**config.mk**
```make
export PLATFORM = asap7
export DESIGN_NAME = if_redirect_ctrl_flat
export DESIGN_NICKNAME = d
export VERILOG_FILES = /design/src/rtl/pipeline_pkg.sv /design/src/rtl/if_redirect_ctrl_if.sv /design/src/rtl/if_redirect_stats.sv /design/src/rtl/if_redirect_ctrl.sv /design/src/flat_wrapper.sv
export SDC_FILE = /design/constraint.sdc
export NUM_CORES = 1
export LEC_CHECK = 0
export ABC_AREA = 1
export BUFFER_PORTS_ARGS = -buffer_cell BUFx2_ASAP7_75t_R
export CORE_ASPECT_RATIO = 0.9
export CORE_MARGIN = 1.2
export CORE_UTILIZATION = 48
export CORNER = TC
export CTS_BUF_LIST = BUFx4_ASAP7_75t_R
export DETAILED_ROUTE_END_ITERATION = 10
export GPL_TIMING_DRIVEN = 0
export PLACE_DENSITY = 0.9
export SYNTH_ARGS = -nofsm -noshare
export SYNTH_HDL_FRONTEND = slang
export SYNTH_SLANG_ARGS = --single-unit
```
**constraint.sdc**
```tcl
# times in ps, capacitances in fF
create_clock -name CLOCK -period 210 [get_ports CLOCK]
set_clock_uncertainty 5 [all_clocks]
set_input_delay 42 -clock CLOCK [delete_from_list [all_inputs] [get_ports CLOCK]]
set_output_delay 42 -clock CLOCK [all_outputs]
set_load 1 [all_outputs]
```
**src/rtl/pipeline_pkg.sv**
```systemverilog
// Shared pipeline types and constants for the IF redirect controller:
// redirect state encoding, address type and reset/exception vectors.
package pipeline_pkg;

  typedef logic [31:0] addr_t;

  typedef enum logic [1:0] {
    IDLE  = 2'd0,
    ARMED = 2'd1,
    EXC   = 2'd2
  } redirect_state_e;

  localparam addr_t BOOT_VECTOR         = 32'hBFC00000;
  localparam addr_t EXC_VECTOR_DEFAULT  = 32'hBFC00380;
  localparam int    STAT_W_DEFAULT      = 16;

endpackage

```
**src/rtl/if_redirect_ctrl_if.sv**
```systemverilog
// Redirect request/response bundle between ID/EX (master) and the IF redirect
// controller (slave). Counter outputs exist only with IF_REDIRECT_STATS_EN.
interface if_redirect_ctrl_if
  import pipeline_pkg::*;
`ifdef IF_REDIRECT_STATS_EN
  #(parameter int STAT_W = STAT_W_DEFAULT)
`endif
  ();

  logic  STALL_IN;
  logic  BranchValid_IN;
  addr_t BranchTarget_IN;
  logic  JumpRegValid_IN;
  addr_t JumpRegTarget_IN;
  logic  ExcValid_IN;
  logic  PCLoad_OUT;
  addr_t PCTarget_OUT;
  logic  Flush_OUT;
  logic  Busy_OUT;
`ifdef IF_REDIRECT_STATS_EN
  logic [STAT_W-1:0] BranchCount;
  logic [STAT_W-1:0] JumpRegCount;
  logic [STAT_W-1:0] ExcCount;
  logic [STAT_W-1:0] DroppedCount;
`endif

  modport master (
    output STALL_IN, BranchValid_IN, BranchTarget_IN,
           JumpRegValid_IN, JumpRegTarget_IN, ExcValid_IN,
    input  PCLoad_OUT, PCTarget_OUT, Flush_OUT, Busy_OUT
`ifdef IF_REDIRECT_STATS_EN
    , input BranchCount, JumpRegCount, ExcCount, DroppedCount
`endif
  );

  modport slave (
    input  STALL_IN, BranchValid_IN, BranchTarget_IN,
           JumpRegValid_IN, JumpRegTarget_IN, ExcValid_IN,
    output PCLoad_OUT, PCTarget_OUT, Flush_OUT, Busy_OUT
`ifdef IF_REDIRECT_STATS_EN
    , output BranchCount, JumpRegCount, ExcCount, DroppedCount
`endif
  );

endinterface

```
**src/rtl/if_redirect_stats.sv**
```systemverilog
// Bank of saturating event counters; one counter per bit of inc.
// Used by if_redirect_ctrl only when IF_REDIRECT_STATS_EN is defined.
module if_redirect_stats #(
  parameter int STAT_W = 16,
  parameter int N_CNT  = 4
) (
  input  logic                          CLOCK,
  input  logic                          RESET,
  input  logic [N_CNT-1:0]              inc,
  output logic [N_CNT-1:0][STAT_W-1:0]  count
);

  for (genvar gi = 0; gi < N_CNT; gi++) begin : g_cnt
    logic [STAT_W-1:0] cnt_q;
    logic [STAT_W-1:0] cnt_d;

    // Hold at all-ones instead of wrapping
    always_comb begin
      cnt_d = cnt_q;
      if (inc[gi] && !(&cnt_q)) begin
        cnt_d = cnt_q + 1'b1;
      end
    end

    always_ff @(posedge CLOCK or negedge RESET) begin
      if (!RESET) begin
        cnt_q <= '0;
      end else begin
        cnt_q <= cnt_d;
      end
    end

    assign count[gi] = cnt_q;
  end

endmodule

```
**src/rtl/if_redirect_ctrl.sv**
```systemverilog
// Sequences branch, jump-register and exception redirects into IF as a single
// PC load pulse. Optional counters: define IF_REDIRECT_STATS_EN.
module if_redirect_ctrl
  import pipeline_pkg::*;
#(
  parameter addr_t EXC_VECTOR = EXC_VECTOR_DEFAULT
`ifdef IF_REDIRECT_STATS_EN
  , parameter int  STAT_W     = STAT_W_DEFAULT
`endif
) (
  input  logic            CLOCK,
  input  logic            RESET,
  if_redirect_ctrl_if.slave rd
);

  redirect_state_e state_q, state_d;
  addr_t           target_q, target_d;

  // Exception overrides everything, even a stall; branch/JR only sampled in
  // unstalled IDLE, so a branch sitting in a delay slot is simply ignored.
  always_comb begin
    state_d  = state_q;
    target_d = target_q;
    if (rd.ExcValid_IN) begin
      state_d  = EXC;
      target_d = EXC_VECTOR;
    end else begin
      unique case (state_q)
        IDLE: begin
          if (!rd.STALL_IN) begin
            if (rd.JumpRegValid_IN) begin
              state_d  = ARMED;
              target_d = rd.JumpRegTarget_IN;
            end else if (rd.BranchValid_IN) begin
              state_d  = ARMED;
              target_d = rd.BranchTarget_IN;
            end
          end
        end
        ARMED, EXC: begin
          if (!rd.STALL_IN) begin
            state_d = IDLE;
          end
        end
        default: state_d = IDLE;
      endcase
    end
  end

  always_ff @(posedge CLOCK or negedge RESET) begin
    if (!RESET) begin
      state_q  <= IDLE;
      target_q <= '0;
    end else begin
      state_q  <= state_d;
      target_q <= target_d;
    end
  end

  assign rd.PCLoad_OUT   = (state_q != IDLE) && !rd.STALL_IN;
  assign rd.PCTarget_OUT = target_q;
  assign rd.Flush_OUT    = (state_q == EXC);
  assign rd.Busy_OUT     = (state_q != IDLE);

`ifdef IF_REDIRECT_STATS_EN
  logic                   idle_take;
  logic [3:0]             stat_inc;
  logic [3:0][STAT_W-1:0] stat_count;

  assign idle_take   = (state_q == IDLE) && !rd.STALL_IN && !rd.ExcValid_IN;
  assign stat_inc[0] = idle_take && rd.BranchValid_IN && !rd.JumpRegValid_IN;
  assign stat_inc[1] = idle_take && rd.JumpRegValid_IN;
  assign stat_inc[2] = rd.ExcValid_IN;
  assign stat_inc[3] = (state_q == ARMED) && (rd.BranchValid_IN || rd.JumpRegValid_IN);

  if_redirect_stats #(.STAT_W(STAT_W), .N_CNT(4)) u_stats (
    .CLOCK (CLOCK),
    .RESET (RESET),
    .inc   (stat_inc),
    .count (stat_count)
  );

  assign rd.BranchCount  = stat_count[0];
  assign rd.JumpRegCount = stat_count[1];
  assign rd.ExcCount     = stat_count[2];
  assign rd.DroppedCount = stat_count[3];
`endif

endmodule
```
**src/flat_wrapper.sv**
```systemverilog
// flat-port wrapper written by rule: the top's interface ports become plain ports
module if_redirect_ctrl_flat import pipeline_pkg::*;
#(
  parameter addr_t EXC_VECTOR = EXC_VECTOR_DEFAULT

)
  (CLOCK, RESET, rd_STALL_IN, rd_BranchValid_IN, rd_BranchTarget_IN, rd_JumpRegValid_IN, rd_JumpRegTarget_IN, rd_ExcValid_IN, rd_PCLoad_OUT, rd_PCTarget_OUT, rd_Flush_OUT, rd_Busy_OUT);
  if_redirect_ctrl_if rd_i ();
  input  logic CLOCK;
  input  logic RESET;
  input wire logic [$bits(rd_i.STALL_IN)-1:0] rd_STALL_IN;
  input wire logic [$bits(rd_i.BranchValid_IN)-1:0] rd_BranchValid_IN;
  input wire logic [$bits(rd_i.BranchTarget_IN)-1:0] rd_BranchTarget_IN;
  input wire logic [$bits(rd_i.JumpRegValid_IN)-1:0] rd_JumpRegValid_IN;
  input wire logic [$bits(rd_i.JumpRegTarget_IN)-1:0] rd_JumpRegTarget_IN;
  input wire logic [$bits(rd_i.ExcValid_IN)-1:0] rd_ExcValid_IN;
  output wire logic [$bits(rd_i.PCLoad_OUT)-1:0] rd_PCLoad_OUT;
  output wire logic [$bits(rd_i.PCTarget_OUT)-1:0] rd_PCTarget_OUT;
  output wire logic [$bits(rd_i.Flush_OUT)-1:0] rd_Flush_OUT;
  output wire logic [$bits(rd_i.Busy_OUT)-1:0] rd_Busy_OUT;
  assign rd_i.STALL_IN = rd_STALL_IN;
  assign rd_i.BranchValid_IN = rd_BranchValid_IN;
  assign rd_i.BranchTarget_IN = rd_BranchTarget_IN;
  assign rd_i.JumpRegValid_IN = rd_JumpRegValid_IN;
  assign rd_i.JumpRegTarget_IN = rd_JumpRegTarget_IN;
  assign rd_i.ExcValid_IN = rd_ExcValid_IN;
  assign rd_PCLoad_OUT = rd_i.PCLoad_OUT;
  assign rd_PCTarget_OUT = rd_i.PCTarget_OUT;
  assign rd_Flush_OUT = rd_i.Flush_OUT;
  assign rd_Busy_OUT = rd_i.Busy_OUT;
  if_redirect_ctrl #(.EXC_VECTOR(EXC_VECTOR)) u_core (.CLOCK(CLOCK), .RESET(RESET), .rd(rd_i));
endmodule
```
==> results_dict.tcl, run 1 <==
set metrics [dict create \
    drive_gt1_frac 0.359 \
    firstDrtPassIters 2 \
    synth_ff_type "DFFASRHQNx1" \
    vias 3152 \
    ys_types 21 \
    yosysSeqAreaShare 0.334 \
    async_flop_share 1.00 \
    grt_pass1_wl_um 1450 \
    grt.total_usage 0.0866 \
    fp.dieArea_um2 129 \
    worst-setup-path-type "reg2out" \
    dp_hpwl_um 731 \
    postLayoutCoreUtil 0.684 \
    clock_path_buffers 2 \
    critPathCaptureType "output port" \
    core_region_area_um2 76.1 \
    fin_setup_tns_ps -788 \
    clkLatencyLatePin_ps 54 \
    slowest_stage "DFFASRHQNx1" \
    violations "negative setup slack" \
    cp-startpoint "u_core.state_q[0]$_DFFE_PN0P_" \
    port_buffers 103 \
    wl_per_cell_um 1.72 \
    rows 30 \
    peakVddDrop_uv 2980 \
    die_h_um 10.9 \
    area_delta_synth_final_pct 34.7 \
    pre_cts_ws_ps -27.2 \
    slew_viol_final 0 \
    min_period_ps 237 \
    stdcell_area_um2 52.0 \
    finalSetupViolCount 36 \
    hold_violations 0 \
    fin_hold_ws_ps 2.84 \
    cts_tree "done" \
    synth_simple_gate_area_frac 0.248 \
    powerDensity_nw_per_um2 9790 \
    worst_slew_pin_slew_ps 155 \
    cts.sink_count 34 \
    fin_nets 531 \
    synthTopCellsByArea "DFFASRHQNx1 (33%), OAI21x1 (24%), NAND2x1 (9.7%)" \
    finalPower_mw 0.510 \
    routed_wl_um 898 \
    avgSynthCellArea_um2 0.127 \
    dp.cells 500 \
    p_leak_nw 36.8 \
    die_width_um 11.9 \
    htreeDepth 2 \
    cts-root-buf "BUFx4" \
    gp_congestion 0.552 \
    crit_arrival_ps 190 \
    status "finished with violations" \
    clkSlewWorstSetupHoldPaths_ps 22 \
    layout_setup_ws_ps -26.8 \
    yosysMostFrequentCell "OAI21x1" \
    grt_setup_unrepaired "yes" \
    synth_compound_area_frac 0.293 \
    ys_ff_latch 34 \
    rr_startpoint "u_core.state_q[1]$_DFFE_PN0P_" \
    fmax_ghz 4.22 \
    synth-xor-area-share 0 \
    synth_comb_area_leader "compound AO/OA/AOI/OAI gates" \
    cp_cell_sequence "AND2x2, NOR2x1, BUFx3" \
    drv_cap 0 \
    grt-ovfl-total 0 \
    route.detailed.drc 0 \
    cts_buffers 5 \
    antenna_left 0 \
    dpl_cell_area_um2 49.5 \
    max-slew-margin-rel 0.516 \
    syn_area_um2 38.6 \
    yosysWarnings 1 \
    final_cells 522 \
    grt_max_degree 35 \
    period_share 1.13 \
    fillCellCount 437 \
    postSynthCellCount 304 \
    start_util 0.507 \
    ys_top_cells_by_count "OAI21x1 (81), INVx1 (51), NAND2x1 (43), NOR2x1 (38), DFFASRHQNx1 (34)" \
    critical_path.max_fanout 4 \
    grt_pass1_vias 3135 \
    worstSetupStartpointType "flop" \
    drtIter0Drc 33 \
    synth-adder-area-share 0 \
    cp.required_ps 163 \
    cts_hold_buffers 0 \
    hold_path_class "in2async" \
    yosys.area.top_type "DFFASRHQNx1" \
    max_stage_delay_ps 72 \
    rrSetupSlack_ps -27 \
    synth_top_area_share 0.334 \
    viasPerCell 6.04 \
    num_antenna_cells 0 \
    io_pins 105 \
]
-- layout make-up --
cell class,instances,area [um2],area share
multi-input cells,195,21.1,0.405
flip-flops and latches,34,12.9,0.248
repair buffers,117,9.08,0.175
plain buffers,21,2.67,0.0513
inverters,53,2.36,0.0454
well taps,60,1.75,0.0336
tie cells,34,1.49,0.0286
clock buffers,6,0.612,0.0118
clock inverters,2,0.117,0.00224
-- timing repair --
action                                 CTS  global route
pin swaps                               18             1
endpoints found under the hold margin    0             0
setup buffers                            9             1
cloned                                   4             0
resized for setup                       17             1
setup endpoints to repair               35            37
-- worst paths after layout --
| kind | endpoint | cells after the start |
|---|---|---|
| max in group asynchronous | u_core.rd.PCTarget_OUT[26]$_DFFE_PN0P_ | 1 |
| min reg2reg | u_core.rd.PCTarget_OUT[11]$_DFFE_PN0P_ | 3 |
| min | u_core.rd.PCTarget_OUT[23]$_DFFE_PN0P_ | 1 |
| max reg2reg | u_core.rd.PCTarget_OUT[9]$_DFFE_PN0P_ | 7 |
| min in group CLOCK | u_core.rd.PCTarget_OUT[3]$_DFFE_PN0P_ | 5 |
| max | rd_PCLoad_OUT | 3 |
-- sequential cells by signal (all words and copies together), names as in the netlist --
signal,cells
u_core.rd.PCTarget_OUT,32
u_core.state_q,2
-- critical path, delay by kind of cell (launching register included) --
kind,cells,cell delay [ps]
AND/OR/NAND/NOR,2,45
flip-flops,1,72
buffers and inverters,1,18
-- power by group --
part | total, mW | switching [mW] | internal, mW
clock | 0.120 | 0.0662 | 0.0538
sequential | 0.177 | 0.00610 | 0.171
combinational | 0.213 | 0.123 | 0.0900
total | 0.510 | 0.195 | 0.315
-- layout by cell type, fill, tap and decap left out --
| cell | netlist | layout |
|---|---|---|
| BUFx3 | 6 | 16 |
| NOR3x2 | 1 | 1 |
| OAI21x1 | 81 | 81 |
| AND2x4 | 1 | 1 |
| INVx2 | 2 | 5 |
| INVx1 | 51 | 50 |
| AOI21x1 | 16 | 16 |
| BUFx4 | 1 | 7 |
| BUFx6f | 6 | 12 |
| NAND3x1 | 1 | 1 |
| OR4x1 | 2 | 2 |
| BUFx2 | 3 | 103 |
| TIEHIx1 | 1 | 34 |
| NAND2x1 | 43 | 40 |
| NOR2x2 | 1 | 1 |
| BUFx12f | 1 | 2 |
| NAND2x2 | 10 | 13 |
| NOR2x1 | 38 | 38 |
| AND2x2 | 1 | 1 |
| DFFASRHQNx1 | 34 | 34 |
| BUFx4f | 4 | 4 |
-- cell families (layout without fill, tap and decap cells) --
group	count (synthesis)	after routing
DFF	34	34
AOI/OAI and AO/OA	97	97
buffers and inverters	74	199
other	1	34
and+or+nand+nor	98	98
-- layer usage --
layer | wire length (um) | vias to the layer above | global-route usage
M7 | 0 | - | 0
M1 | - | 1218 | -
M2 | 313 | 1683 | 0.183
M3 | 411 | 194 | 0.165
M5 | 55 | 0 | 0.0365
M6 | 0 | 0 | 0
M4 | 117 | 57 | 0.0403
Note: power is estimated with default switching activity, not from simulation.
==> inputs of run 2 (changes only) <==
PLACE_DENSITY = 0.8   (was 0.9)
==> run 2 against run 1 <==
  * The flow still finishes with violations (negative setup slack)
  * Core utilization down 0.42 points
  * Register-to-register slack about the same
  * Die area unchanged
  * Fmax down 0.77%
  * Worst setup slack worse by 1.8 ps
  * Sequential cell count unchanged
  * Worst hold slack better by 0.68 ps
  * Combinational power about the same
  * Final cell count down 0.57%
  * Global-route usage down 0.43 points
  * Critical path type unchanged
  * Critical endpoint is now rd_Flush_OUT
  * Largest cell class unchanged
  * Highest routed layer unchanged
==> results_dict.tcl, run 2 (synthesized netlist as in run 1, its figures left out) <==
set metrics [dict create \
    viasPerCell 5.85 \
    status "finished with violations" \
    cp.required_ps 163 \
    cts-root-buf "BUFx4" \
    p_clk_frac 0.234 \
    p_leak_nw 36.3 \
    grt_pass1_wl_um 1390 \
    period_share 1.14 \
    drv_cap 0 \
    fin_nets 528 \
    route.detailed.drc 0 \
    rr_startpoint "u_core.state_q[0]$_DFFE_PN0P_" \
    fp.dieArea_um2 129 \
    intPower_mw 0.314 \
    critPathCaptureType "output port" \
    num_antenna_cells 0 \
    cts_buffers 5 \
    crit_arrival_ps 192 \
    drtIter0Drc 50 \
    worst_slew_pin_slew_ps 156 \
    die_width_um 11.9 \
    port_buffers 103 \
    clock_path_buffers 2 \
    layout_setup_ws_ps -28.6 \
    hold_path_class "in2async" \
    die_h_um 10.9 \
    dp_hpwl_um 718 \
    fin_setup_tns_ps -635 \
    worstSetupStartpointType "flop" \
    powerDensity_nw_per_um2 9760 \
    htreeDepth 2 \
    fmax_ghz 4.19 \
    grt_max_degree 35 \
    antenna_left 0 \
    largest_reg_flops 32 \
    slew_viol_final 0 \
    vias 3038 \
    violations "negative setup slack" \
    peakVddDrop_uv 3530 \
    firstDrtPassIters 3 \
    critical_path.max_fanout 3 \
    fillCellCount 410 \
    multi_input_area_um2 21.0 \
    p_sw_frac 0.378 \
    grt_setup_unrepaired "yes" \
    wl_per_cell_um 1.67 \
    grt_pass1_vias 2991 \
    comb_power_share 0.416 \
    postLayoutCoreUtil 0.680 \
    rows 30 \
    seqCellArea_um2 12.9 \
    cp-startpoint "u_core.state_q[1]$_DFFE_PN0P_" \
    start_util 0.507 \
    area_delta_synth_final_pct 33.9 \
    clkSlewWorstSetupHoldPaths_ps 21 \
    final_cell_mix "BUFx2 (102), OAI21x1 (81), INVx1 (51)" \
    drive_gt1_frac 0.349 \
    gp_congestion 0.542 \
    finalPower_mw 0.505 \
    clkLatencyLatePin_ps 54 \
    finalSetupViolCount 35 \
    layout_commonest_cell "BUFx2" \
    max-slew-margin-rel 0.513 \
    worst-setup-path-type "reg2out" \
    core_region_area_um2 76.1 \
    seqPwrFrac 0.350 \
    grt.total_usage 0.0824 \
    min_period_ps 239 \
    io_pins 105 \
    power.switching_mw 0.191 \
    grt-ovfl-total 0 \
    hold_violations 0 \
    cts_tree "done" \
    cts.sink_count 34 \
    routed_wl_um 865 \
]
[run 2: power groups by stage]
| stage | clock [mW] | combinational [mW] | sequential [mW] |
|---|---|---|---|
| 2_1_floorplan | 0 | 0.137 | 0.181 |
| 3_3_place_gp | 0 | 0.198 | 0.181 |
| 3_5_place_dp | 0 | 0.200 | 0.181 |
| 4_1_cts | 0.120 | 0.202 | 0.177 |
| 5_1_grt | 0.125 | 0.222 | 0.178 |
| 6_report | 0.118 | 0.210 | 0.177 |
[run 2: critical path: stages (launching register included)]
cell and delay [ps]:
DFFASRHQNx1 77, BUFx3 30, NOR2x1 11, BUFx3 19
[run 2: area by class of cell]
class	instances	area share
Buffer	21	0.0522
Clock buffer	6	0.0118
Clock inverter	2	0.00226
Inverter	53	0.0454
Multi-Input combinational cell	195	0.406
Sequential cell	34	0.249
Tap cell	60	0.0338
Tie cell	34	0.0288
Timing Repair Buffer	114	0.170
[run 2: path summary, 6_finish.rpt]
| check | to | slack (ps) | cells after the start |
|---|---|---|---|
| min reg2reg | u_core.rd.PCTarget_OUT[6]$_DFFE_PN0P_ | 60 | 3 |
| max | rd_Flush_OUT | -29 | 3 |
| min in group CLOCK | u_core.rd.PCTarget_OUT[5]$_DFFE_PN0P_ | 16 | 5 |
| min | u_core.rd.PCTarget_OUT[24]$_DFFE_PN0P_ | 4 | 1 |
| max in group asynchronous | u_core.state_q[0]$_DFFE_PN0P_ | 160 | 1 |
| max reg2reg | u_core.rd.PCTarget_OUT[25]$_DFFE_PN0P_ | -26 | 7 |
[run 2: metal layers]
layer	vias up	routed length, um	track usage
M3	181	393	0.157
M4	56	111	0.0447
M7	-	0	0
M6	0	0	0
M1	1212	-	-
M2	1589	312	0.172
M5	0	49	0.0308
[run 2: metrics by stage]
stage / std cells / hold slack (ps) / setup slack (ps) / instance area [um2]
floorplan: 337 / 15.8 / -13.3 / 40.3
detailed placement: 500 / 61.3 / -26.5 / 49.5
global placement: 500 / 60.7 / -22.9 / 49.5
CTS: 509 / 6.90 / -36.5 / 50.5
global route: 519 / 6.06 / -33.1 / 51.7
finish: 519 / 3.52 / -28.6 / 51.7
[run 2: what timing repair did]
item / 4_1_cts / 5_1_grt
setup endpoints to repair: 35 / 33
pin swaps: 1 / 14
hold buffers: 0 / 0
setup buffers: 1 / 7
gates resized for setup: 4 / 12
gates cloned: 0 / 3
